==> src/rtl/vdp_vram_slot_arbiter_pkg.sv <==
// Shared types and constants for the VRAM slot arbiter.
// - slot_phase_t : phase of the 4-cycle VRAM access slot (AP/FS/DL/DR) or IDLE.
// - owner_t      : owner of the in-flight slot.
// - PREFETCH_COL : first column of the forced hblank prefetch slot.
// - PREFETCH_IDLE: column after the prefetch slot; never starts a slot.
package vram_arb_pkg;

  localparam int unsigned CX_W = 11;

  localparam logic [CX_W-1:0] PREFETCH_COL  = 11'd722;
  localparam logic [CX_W-1:0] PREFETCH_IDLE = 11'd726;

  typedef enum logic [2:0] {
    AP,
    FS,
    DL,
    DR,
    IDLE
  } slot_phase_t;

  typedef enum logic [1:0] {
    NONE,
    DISP,
    CPU,
    CMD
  } owner_t;

endpackage

==> src/rtl/vdp_vram_slot_arbiter_if.sv <==
// Requester / VRAM bus bundle for the slot arbiter.
// - disp_* : display fetch request, address, read data and valid pulse.
// - cpu_*  : CPU request/ack handshake with write data, byte enables and read data.
// - cmd_*  : command engine, same set as cpu_*.
// - mem_*  : single 32-bit VRAM port toward the SDRAM controller.
// Modport slave is the arbiter; modport master is the requesters plus memory.
interface vdp_vram_slot_arbiter_if #(
  parameter int unsigned ADDR_W = 17
);
  logic              disp_req;
  logic [ADDR_W-1:0] disp_addr;
  logic [31:0]       disp_rdata;
  logic              disp_valid;

  logic              cpu_req;
  logic              cpu_wr;
  logic [ADDR_W-1:0] cpu_addr;
  logic [31:0]       cpu_wdata;
  logic [3:0]        cpu_be;
  logic              cpu_ack;
  logic [31:0]       cpu_rdata;

  logic              cmd_req;
  logic              cmd_wr;
  logic [ADDR_W-1:0] cmd_addr;
  logic [31:0]       cmd_wdata;
  logic [3:0]        cmd_be;
  logic              cmd_ack;
  logic [31:0]       cmd_rdata;

  logic [ADDR_W-1:0] mem_addr;
  logic              mem_rd;
  logic              mem_wr;
  logic [31:0]       mem_wdata;
  logic [3:0]        mem_be;
  logic [31:0]       mem_rdata;

  modport slave (
    input  disp_req, disp_addr,
    input  cpu_req, cpu_wr, cpu_addr, cpu_wdata, cpu_be,
    input  cmd_req, cmd_wr, cmd_addr, cmd_wdata, cmd_be,
    input  mem_rdata,
    output disp_rdata, disp_valid,
    output cpu_ack, cpu_rdata,
    output cmd_ack, cmd_rdata,
    output mem_addr, mem_rd, mem_wr, mem_wdata, mem_be
  );

  modport master (
    output disp_req, disp_addr,
    output cpu_req, cpu_wr, cpu_addr, cpu_wdata, cpu_be,
    output cmd_req, cmd_wr, cmd_addr, cmd_wdata, cmd_be,
    output mem_rdata,
    input  disp_rdata, disp_valid,
    input  cpu_ack, cpu_rdata,
    input  cmd_ack, cmd_rdata,
    input  mem_addr, mem_rd, mem_wr, mem_wdata, mem_be
  );

endinterface

==> src/rtl/vdp_vram_slot_arbiter_phase_gen.sv <==
// Maps the pixel column to the VRAM slot phase.
// - i_cx    : current pixel column.
// - o_phase : AP/FS/DL/DR from cx[1:0] (2/3/0/1), with the hblank prefetch window
//             overriding it and the column after the window forced to IDLE.
module vdp_slot_phase_gen
  import vram_arb_pkg::*;
(
  input  logic [CX_W-1:0] i_cx,
  output slot_phase_t     o_phase
);

  logic       w_in_window;
  logic       w_ap_collides;
  logic [1:0] w_win_off;

  always_comb begin
    w_in_window   = (i_cx >= PREFETCH_COL) && (i_cx <= PREFETCH_COL + 11'd3);
    w_win_off     = 2'(i_cx - PREFETCH_COL);
    // A natural slot whose DR would land inside the prefetch window never starts.
    w_ap_collides = (i_cx < PREFETCH_COL) && (i_cx + 11'd3 >= PREFETCH_COL);
    o_phase       = IDLE;
    if (w_in_window) begin
      case (w_win_off)
        2'd0:    o_phase = AP;
        2'd1:    o_phase = FS;
        2'd2:    o_phase = DL;
        default: o_phase = DR;
      endcase
    end else if (i_cx == PREFETCH_IDLE) begin
      o_phase = IDLE;
    end else begin
      case (i_cx[1:0])
        2'd2:    o_phase = w_ap_collides ? IDLE : AP;
        2'd3:    o_phase = FS;
        2'd0:    o_phase = DL;
        default: o_phase = DR;
      endcase
    end
  end

endmodule

==> src/rtl/vdp_vram_slot_arbiter.sv <==
// Time-slotted arbiter for the shared 32-bit VRAM port.
// - i_clk, i_reset_n : pixel clock, asynchronous active-low reset.
// - i_enable         : super-res active; display requests are ignored when low.
// - i_cx             : current pixel column, drives the slot phase.
// - io_bus           : display / CPU / command-engine requesters and the VRAM port.
// - o_slot_owner     : owner of the in-flight slot (debug).
// Display wins any slot it requests; CPU and command engine share the rest round-robin.
// Grant at AP, strobe in FS, read data and ack/valid at DR (3 cycles after AP).
module vdp_vram_slot_arbiter
  import vram_arb_pkg::*;
#(
  parameter int unsigned ADDR_W = 17
) (
  input  logic                    i_clk,
  input  logic                    i_reset_n,
  input  logic                    i_enable,
  input  logic [CX_W-1:0]         i_cx,
  vdp_vram_slot_arbiter_if.slave  io_bus,
  output owner_t                  o_slot_owner
);

  slot_phase_t       w_phase;
  owner_t            w_grant;
  logic [ADDR_W-1:0] w_g_addr;
  logic              w_g_wr;
  logic [31:0]       w_g_wdata;
  logic [3:0]        w_g_be;

  owner_t            r_owner;
  logic              r_rr_cmd;  // 0 = CPU wins the next contested slot, 1 = CMD
  logic [ADDR_W-1:0] r_addr;
  logic [31:0]       r_wdata;
  logic [3:0]        r_be;
  logic              r_mem_rd;
  logic              r_mem_wr;
  logic              r_disp_valid;
  logic              r_cpu_ack;
  logic              r_cmd_ack;
  logic [31:0]       r_disp_rdata;
  logic [31:0]       r_cpu_rdata;
  logic [31:0]       r_cmd_rdata;

  vdp_slot_phase_gen u_phase_gen (
    .i_cx    (i_cx),
    .o_phase (w_phase)
  );

  always_comb begin
    w_grant = NONE;
    if (i_enable && io_bus.disp_req) begin
      w_grant = DISP;
    end else if (io_bus.cpu_req && io_bus.cmd_req) begin
      w_grant = r_rr_cmd ? CMD : CPU;
    end else if (io_bus.cpu_req) begin
      w_grant = CPU;
    end else if (io_bus.cmd_req) begin
      w_grant = CMD;
    end
  end

  always_comb begin
    w_g_addr  = '0;
    w_g_wr    = 1'b0;
    w_g_wdata = '0;
    w_g_be    = '0;
    case (w_grant)
      DISP: begin
        w_g_addr = io_bus.disp_addr;
      end
      CPU: begin
        w_g_addr  = io_bus.cpu_addr;
        w_g_wr    = io_bus.cpu_wr;
        w_g_wdata = io_bus.cpu_wdata;
        w_g_be    = io_bus.cpu_be;
      end
      CMD: begin
        w_g_addr  = io_bus.cmd_addr;
        w_g_wr    = io_bus.cmd_wr;
        w_g_wdata = io_bus.cmd_wdata;
        w_g_be    = io_bus.cmd_be;
      end
      default: ;
    endcase
  end

  always_ff @(posedge i_clk or negedge i_reset_n) begin
    if (!i_reset_n) begin
      r_owner      <= NONE;
      r_rr_cmd     <= 1'b0;
      r_addr       <= '0;
      r_wdata      <= '0;
      r_be         <= '0;
      r_mem_rd     <= 1'b0;
      r_mem_wr     <= 1'b0;
      r_disp_valid <= 1'b0;
      r_cpu_ack    <= 1'b0;
      r_cmd_ack    <= 1'b0;
      r_disp_rdata <= '0;
      r_cpu_rdata  <= '0;
      r_cmd_rdata  <= '0;
    end else begin
      r_mem_rd     <= 1'b0;
      r_mem_wr     <= 1'b0;
      r_disp_valid <= 1'b0;
      r_cpu_ack    <= 1'b0;
      r_cmd_ack    <= 1'b0;
      unique case (w_phase)
        AP: begin
          r_owner <= w_grant;
          // An empty slot keeps the previous address on the bus.
          if (w_grant != NONE) begin
            r_addr   <= w_g_addr;
            r_wdata  <= w_g_wdata;
            r_be     <= w_g_be;
            r_mem_rd <= !w_g_wr;
            r_mem_wr <= w_g_wr;
          end
          if (w_grant == CPU || w_grant == CMD) begin
            r_rr_cmd <= !r_rr_cmd;
          end
        end
        DL: begin
          // Ack is withheld if the requester dropped its request mid-slot.
          case (r_owner)
            DISP:    r_disp_valid <= 1'b1;
            CPU:     r_cpu_ack    <= io_bus.cpu_req;
            CMD:     r_cmd_ack    <= io_bus.cmd_req;
            default: ;
          endcase
        end
        DR: begin
          case (r_owner)
            DISP:    r_disp_rdata <= io_bus.mem_rdata;
            CPU:     r_cpu_rdata  <= io_bus.mem_rdata;
            CMD:     r_cmd_rdata  <= io_bus.mem_rdata;
            default: ;
          endcase
          r_owner <= NONE;
        end
        default: ;
      endcase
    end
  end

  assign io_bus.mem_addr   = r_addr;
  assign io_bus.mem_rd     = r_mem_rd;
  assign io_bus.mem_wr     = r_mem_wr;
  assign io_bus.mem_wdata  = r_wdata;
  assign io_bus.mem_be     = r_be;
  assign io_bus.disp_valid = r_disp_valid;
  assign io_bus.cpu_ack    = r_cpu_ack;
  assign io_bus.cmd_ack    = r_cmd_ack;

  // During DR the read data passes straight through so it lines up with the
  // ack; afterwards the value captured at DR is held.
  assign io_bus.disp_rdata = r_disp_valid ? io_bus.mem_rdata : r_disp_rdata;
  assign io_bus.cpu_rdata  = r_cpu_ack    ? io_bus.mem_rdata : r_cpu_rdata;
  assign io_bus.cmd_rdata  = r_cmd_ack    ? io_bus.mem_rdata : r_cmd_rdata;

  assign o_slot_owner = r_owner;

endmodule

==> src/flat_wrapper.sv <==
// flat-port wrapper written by rule: the top's interface ports become plain ports
module vdp_vram_slot_arbiter_flat import vram_arb_pkg::*;
#(
  parameter int unsigned ADDR_W = 17
)
  (i_clk, i_reset_n, i_enable, i_cx, o_slot_owner, io_bus_disp_req, io_bus_disp_addr, io_bus_cpu_req, io_bus_cpu_wr, io_bus_cpu_addr, io_bus_cpu_wdata, io_bus_cpu_be, io_bus_cmd_req, io_bus_cmd_wr, io_bus_cmd_addr, io_bus_cmd_wdata, io_bus_cmd_be, io_bus_mem_rdata, io_bus_disp_rdata, io_bus_disp_valid, io_bus_cpu_ack, io_bus_cpu_rdata, io_bus_cmd_ack, io_bus_cmd_rdata, io_bus_mem_addr, io_bus_mem_rd, io_bus_mem_wr, io_bus_mem_wdata, io_bus_mem_be);
  vdp_vram_slot_arbiter_if #(.ADDR_W(ADDR_W)) io_bus_i ();
  input  logic i_clk;
  input  logic i_reset_n;
  input  logic i_enable;
  input  logic [CX_W-1:0] i_cx;
  output owner_t o_slot_owner;
  input wire logic [$bits(io_bus_i.disp_req)-1:0] io_bus_disp_req;
  input wire logic [$bits(io_bus_i.disp_addr)-1:0] io_bus_disp_addr;
  input wire logic [$bits(io_bus_i.cpu_req)-1:0] io_bus_cpu_req;
  input wire logic [$bits(io_bus_i.cpu_wr)-1:0] io_bus_cpu_wr;
  input wire logic [$bits(io_bus_i.cpu_addr)-1:0] io_bus_cpu_addr;
  input wire logic [$bits(io_bus_i.cpu_wdata)-1:0] io_bus_cpu_wdata;
  input wire logic [$bits(io_bus_i.cpu_be)-1:0] io_bus_cpu_be;
  input wire logic [$bits(io_bus_i.cmd_req)-1:0] io_bus_cmd_req;
  input wire logic [$bits(io_bus_i.cmd_wr)-1:0] io_bus_cmd_wr;
  input wire logic [$bits(io_bus_i.cmd_addr)-1:0] io_bus_cmd_addr;
  input wire logic [$bits(io_bus_i.cmd_wdata)-1:0] io_bus_cmd_wdata;
  input wire logic [$bits(io_bus_i.cmd_be)-1:0] io_bus_cmd_be;
  input wire logic [$bits(io_bus_i.mem_rdata)-1:0] io_bus_mem_rdata;
  output wire logic [$bits(io_bus_i.disp_rdata)-1:0] io_bus_disp_rdata;
  output wire logic [$bits(io_bus_i.disp_valid)-1:0] io_bus_disp_valid;
  output wire logic [$bits(io_bus_i.cpu_ack)-1:0] io_bus_cpu_ack;
  output wire logic [$bits(io_bus_i.cpu_rdata)-1:0] io_bus_cpu_rdata;
  output wire logic [$bits(io_bus_i.cmd_ack)-1:0] io_bus_cmd_ack;
  output wire logic [$bits(io_bus_i.cmd_rdata)-1:0] io_bus_cmd_rdata;
  output wire logic [$bits(io_bus_i.mem_addr)-1:0] io_bus_mem_addr;
  output wire logic [$bits(io_bus_i.mem_rd)-1:0] io_bus_mem_rd;
  output wire logic [$bits(io_bus_i.mem_wr)-1:0] io_bus_mem_wr;
  output wire logic [$bits(io_bus_i.mem_wdata)-1:0] io_bus_mem_wdata;
  output wire logic [$bits(io_bus_i.mem_be)-1:0] io_bus_mem_be;
  assign io_bus_i.disp_req = io_bus_disp_req;
  assign io_bus_i.disp_addr = io_bus_disp_addr;
  assign io_bus_i.cpu_req = io_bus_cpu_req;
  assign io_bus_i.cpu_wr = io_bus_cpu_wr;
  assign io_bus_i.cpu_addr = io_bus_cpu_addr;
  assign io_bus_i.cpu_wdata = io_bus_cpu_wdata;
  assign io_bus_i.cpu_be = io_bus_cpu_be;
  assign io_bus_i.cmd_req = io_bus_cmd_req;
  assign io_bus_i.cmd_wr = io_bus_cmd_wr;
  assign io_bus_i.cmd_addr = io_bus_cmd_addr;
  assign io_bus_i.cmd_wdata = io_bus_cmd_wdata;
  assign io_bus_i.cmd_be = io_bus_cmd_be;
  assign io_bus_i.mem_rdata = io_bus_mem_rdata;
  assign io_bus_disp_rdata = io_bus_i.disp_rdata;
  assign io_bus_disp_valid = io_bus_i.disp_valid;
  assign io_bus_cpu_ack = io_bus_i.cpu_ack;
  assign io_bus_cpu_rdata = io_bus_i.cpu_rdata;
  assign io_bus_cmd_ack = io_bus_i.cmd_ack;
  assign io_bus_cmd_rdata = io_bus_i.cmd_rdata;
  assign io_bus_mem_addr = io_bus_i.mem_addr;
  assign io_bus_mem_rd = io_bus_i.mem_rd;
  assign io_bus_mem_wr = io_bus_i.mem_wr;
  assign io_bus_mem_wdata = io_bus_i.mem_wdata;
  assign io_bus_mem_be = io_bus_i.mem_be;
  vdp_vram_slot_arbiter #(.ADDR_W(ADDR_W)) u_core (.i_clk(i_clk), .i_reset_n(i_reset_n), .i_enable(i_enable), .i_cx(i_cx), .io_bus(io_bus_i), .o_slot_owner(o_slot_owner));
endmodule
==> config.mk <==
export PLATFORM = ihp-sg13g2
export DESIGN_NAME = vdp_vram_slot_arbiter_flat
export DESIGN_NICKNAME = d
export VERILOG_FILES = /design/src/rtl/vdp_vram_slot_arbiter_pkg.sv /design/src/rtl/vdp_vram_slot_arbiter_if.sv /design/src/rtl/vdp_vram_slot_arbiter_phase_gen.sv /design/src/rtl/vdp_vram_slot_arbiter.sv /design/src/flat_wrapper.sv
export SDC_FILE = /design/constraint.sdc
export NUM_CORES = 1
export LEC_CHECK = 0
export BUFFER_PORTS_ARGS = -buffer_cell sg13g2_buf_2
export CORE_MARGIN = 24
export CORE_UTILIZATION = 50
export CTS_CLUSTER_DIAMETER = 60
export CTS_CLUSTER_SIZE = 4
export DETAILED_ROUTE_END_ITERATION = 6
export GPL_TIMING_DRIVEN = 0
export PLACE_DENSITY = 0.91
export SETUP_SLACK_MARGIN = 0.3
export SYNTH_ARGS = -nofsm -noshare
export SYNTH_HDL_FRONTEND = slang
export SYNTH_SLANG_ARGS = --single-unit
==> constraint.sdc <==
create_clock -name i_clk -period 3.3 [get_ports i_clk]
set_clock_uncertainty 0.05 [all_clocks]
set_input_delay 0.66 -clock i_clk [delete_from_list [all_inputs] [get_ports i_clk]]
set_output_delay 0.66 -clock i_clk [all_outputs]
set_load 0.005 [all_outputs]
==> results of run 1 <==
logic make-up (layout without fill, tap and decap cells):
group | after synthesis | after routing | share of synthesized area
xor gates and xnor gates | 1 | 1 | 0.000989
DFF | 157 | 157 | 0.524
muxes | 245 | 245 | 0.303
and+or+nand+nor | 136 | 136 | 0.0867
buffers and inverters | 89 | 545 | 0.0585
AOI/OAI and AO/OA | 42 | 42 | 0.0261
cell usage in the layout, fill, tap and decap left out, types with 2 or more instances in the layout:
master	count
dfrbpq_1	157
o21ai_1	39
nand4_1	17
nor2_1	3
buf_16	21
nand3_1	72
inv_1	40
nand2b_1	7
mux2_1	241
nor2b_1	2
nand3b_1	2
a21oi_1	2
mux2_2	4
buf_4	4
and2_1	3
nor2_2	2
buf_1	101
buf_2	344
nand2_1	20
buf_8	35
power by group:
part	internal [W]	switching, W
registers	0.00341	0.000233
logic	0.000949	0.000682
clock network	0.00144	0.000661
per-stage QoR:
stage | cells | worst slack [ns] | util
floorplan | 670 | 1.78 | -
global placement | 999 | 0.459 | 0.621
detailed placement | 1074 | 0.947 | 0.640
CTS | 1126 | 1.08 | 0.694
global route | 1126 | 0.997 | 0.694
finish | 1126 | 1.08 | 0.694
registers in the layout, indices dropped and copies added, names as in the netlist:
| register | flops |
|---|---|
| u_core.r_rr_cmd | 1 |
| u_core.r_cmd_rdata | 32 |
| u_core.r_disp_rdata | 32 |
| u_core.io_bus.mem_wr | 1 |
| u_core.io_bus.mem_be | 4 |
| u_core.io_bus.mem_wdata | 32 |
| u_core.io_bus.cpu_ack | 1 |
| u_core.io_bus.disp_valid | 1 |
| u_core.io_bus.mem_rd | 1 |
| u_core.r_cpu_rdata | 32 |
| u_core.io_bus.mem_addr | 17 |
| u_core.io_bus.cmd_ack | 1 |
| u_core.o_slot_owner | 2 |
per-layer routing:
| layer | routed length, µm | share of wire | track usage |
|---|---|---|---|
| Metal5 | 32 | 0.00075 | 0 |
| Metal4 | 2830 | 0.066 | 0.0116 |
| Metal3 | 18600 | 0.43 | 0.176 |
| Metal2 | 21400 | 0.50 | 0.290 |
cell type report:
| cell class | count | area (µm²) | share of cell area |
|---|---|---|---|
| buffer | 52 | 657 | 0.0333 |
| inverter | 37 | 201 | 0.0102 |
| sequential | 157 | 7690 | 0.390 |
| clock inverter | 3 | 16.3 | 0.000828 |
| clock buffer | 49 | 1500 | 0.0763 |
| multi-input combinational | 424 | 6120 | 0.310 |
| timing repair buffer | 404 | 3530 | 0.179 |
path summary, 6_finish.rpt:
kind	startpoint	end	slack [ns]	depth (start not counted)
hold / removal	u_core.r_cpu_rdata[10]	u_core.r_cpu_rdata[10]	0.26	1
min in group asynchronous	i_reset_n	u_core.r_disp_rdata[19]	0.77	3
max in group asynchronous	i_reset_n	u_core.r_disp_rdata[14]	1.55	6
setup reg to reg	u_core.r_rr_cmd	u_core.io_bus.mem_be[2]	1.61	10
hold reg to reg	u_core.r_cpu_rdata[10]	u_core.r_cpu_rdata[10]	0.26	1
setup / recovery	u_core.io_bus.cmd_ack	io_bus_cmd_rdata[14]	1.08	5
critical path, delay by kind of cell, from the launching register on:
family	cells	cell delay (ns)
buffers and inverters	4	0.71
multiplexers	1	0.25
flip-flops	1	0.17
==> impl_metrics.tcl, run 1 <==
set metrics [dict create \
    status "finished, violations left" \
    violations "max-fanout violations" \
    synth_area_leaders "dfrbpq_1 52%, mux2_1 30%, nand3_1 4.5%, o21ai_1 2.4%, buf_16 1.5%" \
    drv_cap 0 \
    drive_gt1_frac 0.368 \
    crit_fanout 8 \
    cp-end-kind "output port" \
    grt_pass1_vias 7397 \
    grt_max_degree 17 \
    drv_fanout 1 \
    hold_violations 0 \
    port_buffers 329 \
    hold_ws_ns 0.263 \
    wl_um 42900 \
    die-area_um2 48100 \
    wl_per_cell_um 38.1 \
    cts.hold.buffers_added 0 \
    synth_nets 844 \
    postRouteAntennaNets 0 \
    rsz0062_at_grt "false" \
    nNetsFinal 1299 \
    min_period_ns 2.22 \
    die_y_um 219 \
    antenna_found_initial 0 \
    slew_violations 0 \
    tap_cells 0 \
    fill_cells 1162 \
    io_pins 330 \
    synthCells 670 \
    cp.arrival_ns 1.51 \
    cts-root-buf "buf_8" \
    path_clk_slew_ns 0.03 \
    viasPerCell 6.48 \
    clock_latency_ns 0.37 \
    grt_first_pass_wirelength_um 61200 \
    post_cts_resized 0 \
    crit_slowest_cell "buf_1" \
    synth_area_leader_cell "dfrbpq_1" \
    max-slew-margin-rel 0.833 \
    htreeDepth 5 \
    grt_usage 0.116 \
    crit_type "reg -> out" \
    finalCritPeriodShare 0.674 \
    clock_path_buffers 3 \
    insertedDiodeCount 0 \
    power_density_nw_per_um2 374 \
    overflow 0 \
    start_util 0.516 \
    hold_path.class "reg -> reg" \
    rows 44 \
    gp_congestion 0.617 \
    synthTopCellsByCount "241 x mux2_1, 157 x dfrbpq_1, 72 x nand3_1" \
    synth_cell_types 30 \
    postCtsSetupBuffers 0 \
    synth_warnings 1 \
    tightest_slew_ns 0.418 \
    setup_viol 0 \
    peakVddDrop_mv 7.14 \
    final_area_um2 19700 \
    synth_area_um2 14700 \
    cts.sinks 157 \
    tns_ns 0 \
    syn_area_per_cell_um2 21.9 \
    startpoint_type "flip-flop" \
    crit_path_frequent_cell "buf_1" \
    die_w_um 219 \
    cp.required_ns 2.59 \
    synth_ff_type "dfrbpq_1" \
    fmax_mhz 450 \
    drc 0 \
    cts_tree "built" \
    ys_seq_elements 157 \
    cp_cell_sequence "buf_1 -> buf_1 -> buf_1 -> mux2_1 -> buf_2" \
    synth_top_area_frac 0.524 \
    cts_buffers 49 \
    dp_hpwl_um 33500 \
    drt-pass1-iter-count 4 \
    power_leakage_nw 738 \
    synth.most_common_cell "mux2_1" \
    dpl-instance-area_um2 18200 \
    seq_area_frac_synth 0.524 \
    vias 7292 \
    drt-initial-drc-count 557 \
    syn2layout_area_growth_pct 34.4 \
    total_power_w 0.00738 \
    critPathMaxStageDelay_ns 0.30 \
    core_area_um2 28400 \
]
Power figures use the tool's default switching activity.
==> run 2, diff against run 1 <==
Settings changed: CORE_UTILIZATION 50 to 46, PLACE_DENSITY 0.91 to 0.88.
Clock period 3.3 ns to 1.87 ns, I/O delays scaled along.
==> run 2 against run 1 <==
  * The flow still finishes with violations (max-fanout violations)
  * Non-clock buffer count is 1 higher
  * First-iteration DRC count is 4.7% lower
  * Worst hold slack worse by 0.15 ns
  * Global-route usage is 0.66 points lower
  * Critical endpoint is now io_bus_cpu_rdata[27]
  * Largest power group unchanged
  * Highest routed layer unchanged
==> impl_metrics.tcl, run 2 (synthesis gave the netlist of run 1 again) <==
set metrics [dict create \
    status "finished, violations left" \
    violations "max-fanout violations" \
    slew_violations 0 \
    core_area_um2 31000 \
    clock_latency_ns 0.36 \
    wl_um 44300 \
    cts_buffers 49 \
    finalCritPeriodShare 0.814 \
    wl_per_cell_um 39.3 \
    io_pins 330 \
    viasPerCell 6.37 \
    power_leakage_nw 890 \
    crit_type "reg -> out" \
    metal3WireLength_um 19400 \
    drt-initial-drc-count 531 \
    total_power_w 0.0131 \
    drv_cap 0 \
    grt_pass1_vias 7405 \
    final_cell_mix "352 x buf_2, 241 x mux2_1, 154 x dfrbpq_1" \
    dp_hpwl_um 33000 \
    cts.hold.buffers_added 0 \
    highest_layer "Metal5" \
    grt_max_degree 17 \
    final_common_cell "buf_2" \
    grt_usage 0.109 \
    postRouteAntennaNets 0 \
    wl_metal4_um 2040 \
    cts-root-buf "buf_8" \
    grt_first_pass_wirelength_um 61700 \
    tightest_slew_ns 0.391 \
    clock_path_buffers 3 \
    path_clk_slew_ns 0.03 \
    fill_cells 1335 \
    hold_violations 0 \
    startpoint_type "flip-flop" \
    fin_util 0.652 \
    htreeDepth 5 \
    setup_viol 0 \
    rsz0062_at_grt "true" \
    power_density_nw_per_um2 647 \
    die_y_um 227 \
    wl_metal2_um 22800 \
    port_buffers 329 \
    tap_cells 0 \
    max-slew-margin-rel 0.844 \
    gp_congestion 0.617 \
    vias 7182 \
    cp.required_ns 1.45 \
    cts.sinks 157 \
    drt-pass1-iter-count 4 \
    drv_fanout 1 \
    die-area_um2 51300 \
    nNetsFinal 1300 \
    hold_path.class "in -> reg" \
    rows 46 \
    drive_gt1_frac 0.398 \
    cp-end-kind "output port" \
    die_w_um 227 \
    start_util 0.473 \
    crit_fanout 8 \
    min_period_ns 1.52 \
    peakVddDrop_mv 8.89 \
    cts_tree "built" \
    syn2layout_area_growth_pct 38.0 \
    insertedDiodeCount 0 \
    fmax_mhz 657 \
    cp.arrival_ns 1.10 \
    drc 0 \
    antenna_found_initial 0 \
    overflow 0 \
]
[run 2: cell types whose count changed in the layout (fill, tap and decap cells not counted), sizes merged]
cell | previous run | this run
buf | 505 | 506
[run 2: final cells by class]
class | count | area (µm²) | area share
Buffer | 52 | 844 | 0.0417
Clock buffer | 49 | 1500 | 0.0743
Clock inverter | 3 | 16.3 | 0.000806
Inverter | 37 | 201 | 0.00995
Multi-Input combinational cell | 424 | 6120 | 0.302
Sequential cell | 157 | 7700 | 0.380
Timing Repair Buffer | 405 | 3860 | 0.191
[run 2: what timing repair did]
item / in CTS / in global routing
setup buffers: 0 / 1
setup endpoints to repair: 118 / 92
gates resized for setup: 56 / 25
cloned: 0 / 0
pin swaps: 0 / 0
[run 2: through the flow]
stage	TNS, ns	instances	instance area (µm²)	hold WS (ns)	setup WS (ns)
after floorplan	0	670	14700	0.215	0.634
after global placement	-101.90	999	17700	0.235	-0.706
after detailed placement	-15.53	1074	18200	0.251	-0.424
after CTS	0	1126	20000	0.0986	0.302
after global routing	0	1127	20200	0.0946	0.290
final	0	1127	20200	0.116	0.348
[run 2: routing by layer]
metal   track usage  up-vias
Metal1            -     3421
Metal2        0.275     3476
Metal3        0.171      279
Metal4      0.00307        6
Metal5            0        -
[run 2: worst paths after layout]
| kind | cells past startpoint | from | slack, ns | endpoint |
|---|---|---|---|---|
| max | 5 | u_core.io_bus.cpu_ack | 0.35 | io_bus_cpu_rdata[27] |
| min | 2 | i_cx[0] | 0.12 | u_core.io_bus.disp_valid |
| max reg2reg | 10 | u_core.r_rr_cmd | 0.38 | u_core.io_bus.mem_wdata[15] |
| min reg2reg | 1 | u_core.io_bus.mem_addr[4] | 0.26 | u_core.io_bus.mem_addr[4] |
| max in group asynchronous | 5 | i_reset_n | 0.59 | u_core.r_cpu_rdata[22] |
| min in group asynchronous | 3 | i_reset_n | 0.53 | u_core.o_slot_owner[1] |
[run 2: power by group]
group / internal [W] / switching (W)
combinational: 0.00171 / 0.00123
clock: 0.00254 / 0.00118
sequential: 0.00602 / 0.000419
total: 0.0103 / 0.00283
[run 2: worst max-delay path, stage by stage, from the launching register on]
cell and delay (ns):
dfrbpq_2 0.20, buf_8 0.09, buf_4 0.11, buf_16 0.09, mux2_1 0.16, buf_2 0.09
==> run 3, diff against run 2 <==
Settings changed: CORE_UTILIZATION 46 to 50, PLACE_DENSITY 0.88 to 0.91.
Clock period 1.87 ns to 1.5 ns, I/O delays scaled along.
==> run 3 against run 2 <==
  * The run still ends with max-fanout violations unresolved
  * Clock power grew 27%
  * Power grew 30%
  * Cell count grew 3.2%
  * Worst hold slack lost 0.075 ns
  * Register-to-register slack lost 0.19 ns
  * Sequential power grew 26%
  * Critical path type unchanged
  * Largest power group unchanged
==> impl_metrics.tcl, run 3 (synthesis gave the netlist of run 1 again) <==
set metrics [dict create \
    die_y_um 219 \
    setup_viol 0 \
    wl_um 50200 \
    finalWorstSetupSlack_ns 0.0157 \
    core_area_um2 28400 \
    total_power_w 0.0170 \
    final_cell_mix "357 x buf_2, 240 x mux2_1, 151 x dfrbpq_1" \
    fmax_mhz 674 \
    io_pins 330 \
    wl_per_cell_um 43.2 \
    hold_violations 0 \
    fill_cells 954 \
    intPower_w 0.0131 \
    dpl-instance-area_um2 18200 \
    hold_ws_ns 0.0406 \
    cp.required_ns 1.15 \
    startpoint_type "flip-flop" \
    cts.sinks 157 \
    insertedDiodeCount 0 \
    final_common_cell "buf_2" \
    drt-initial-drc-count 697 \
    rows 44 \
    crit_type "reg -> out" \
    port_buffers 329 \
    antenna_found_initial 0 \
    seqCellArea_um2 7700 \
    cp-end-kind "output port" \
    status "finished, violations left" \
    die-area_um2 48100 \
    p_switching_w 0.00385 \
    vias 7937 \
    drc 0 \
    slew_violations 0 \
    dp.cells 1074 \
    violations "max-fanout violations" \
    hold_path.class "in -> reg" \
    clkPwrFrac 0.277 \
    die_w_um 219 \
    crit_fanout 8 \
    viasPerCell 6.82 \
    grt_pass1_vias 7661 \
    syn2layout_area_growth_pct 47.2 \
    overflow 0 \
    nNetsFinal 1336 \
    max-slew-margin-rel 0.893 \
    tightest_slew_ns 0.269 \
    peakVddDrop_mv 9.23 \
    gp_congestion 0.617 \
    grt_usage 0.126 \
    switching_share 0.227 \
    postRouteAntennaNets 0 \
    cp.arrival_ns 1.13 \
    dp_hpwl_um 33500 \
    htreeDepth 5 \
    power_frac_comb 0.246 \
    clock_path_buffers 3 \
    critPathMaxStageDelay_ns 0.20 \
    drive_gt1_frac 0.428 \
    rsz0062_at_grt "true" \
    dp_slack_ns -0.493 \
    path_clk_slew_ns 0.03 \
    reg2reg_slack_ns 0.19 \
    clock_latency_ns 0.37 \
    min_period_ns 1.48 \
    crit_path_frequent_cell "buf_16" \
    cts_tree "built" \
    cts_buffers 49 \
    cp_cell_sequence "buf_8 -> buf_16 -> buf_16 -> mux2_1 -> buf_2" \
    cts-root-buf "buf_8" \
    crit_slowest_cell "mux2_1" \
    drv_fanout 1 \
    tap_cells 0 \
    final_area_um2 21600 \
    grt_first_pass_wirelength_um 65700 \
    seq_power_share 0.477 \
    start_util 0.516 \
    power_density_nw_per_um2 786 \
    power_leakage_nw 695 \
    stdcell_count 1163 \
    drv_cap 0 \
    finalCritPeriodShare 0.990 \
    drt-pass1-iter-count 5 \
    grt_max_degree 17 \
    multiInputGateArea_um2 6130 \
]
==> run 3: layout make-up <==
cell class                 instances  share of cell area
sequential                       157               0.357
multi-input combinational        424               0.284
timing repair buffer             441               0.226
clock buffer                      49              0.0697
buffer                            52              0.0541
inverter                          37             0.00933
clock inverter                     3            0.000756
==> run 3: final timing paths <==
kind                                           from                     endpoint  depth (start not counted)
max in group asynchronous                 i_reset_n       u_core.r_cpu_rdata[19]                          6
max                        u_core.io_bus.disp_valid        io_bus_disp_rdata[25]                          5
min                                         i_cx[0]     u_core.io_bus.disp_valid                          2
min reg2reg                  u_core.r_cpu_rdata[10]       u_core.r_cpu_rdata[10]                          1
min in group asynchronous                 i_reset_n      u_core.r_disp_rdata[17]                          3
max reg2reg                         u_core.r_rr_cmd  u_core.io_bus.mem_wdata[27]                         10
==> run 3: what timing repair did <==
action                                 4_1_cts  5_1_grt
endpoints found under the hold margin        0        0
setup buffers                               11       26
hold buffers                                 0        0
setup endpoints to repair                  239      230
resized for setup                          138       65
pin swaps                                    8       24
gates cloned                                 0        0
==> run 3: through the flow <==
step,setup TNS [ns],util
after floorplan,0,-
after global placement,-144.16,0.621
after detailed placement,-24.73,0.640
after CTS,0,0.728
after global routing,-0.0683,0.760
final,0,0.760
==> run 3: power by group through the flow <==
stage          Combinational, W  Sequential, W  Clock [W]
2_1_floorplan           0.00173        0.00786          0
3_3_place_gp            0.00334        0.00797          0
3_5_place_dp            0.00352        0.00801          0
4_1_cts                 0.00377        0.00801    0.00463
5_1_grt                 0.00442        0.00818    0.00488
6_report                0.00417        0.00810    0.00471
==> run 3: worst max-delay path, delay by kind of cell (launching register included) <==
kind / cells / cell delay [ns]
buf+inv: 4 / 0.36
mux: 1 / 0.20
flops: 1 / 0.19
==> run 3: routing by layer <==
layer | global-route usage | routed length [µm] | vias up
Metal1 | - | - | 3510
Metal2 | 0.319 | 25200 | 3892
Metal3 | 0.185 | 20500 | 528
Metal4 | 0.0143 | 4420 | 7
Metal5 | 0 | 35 | -
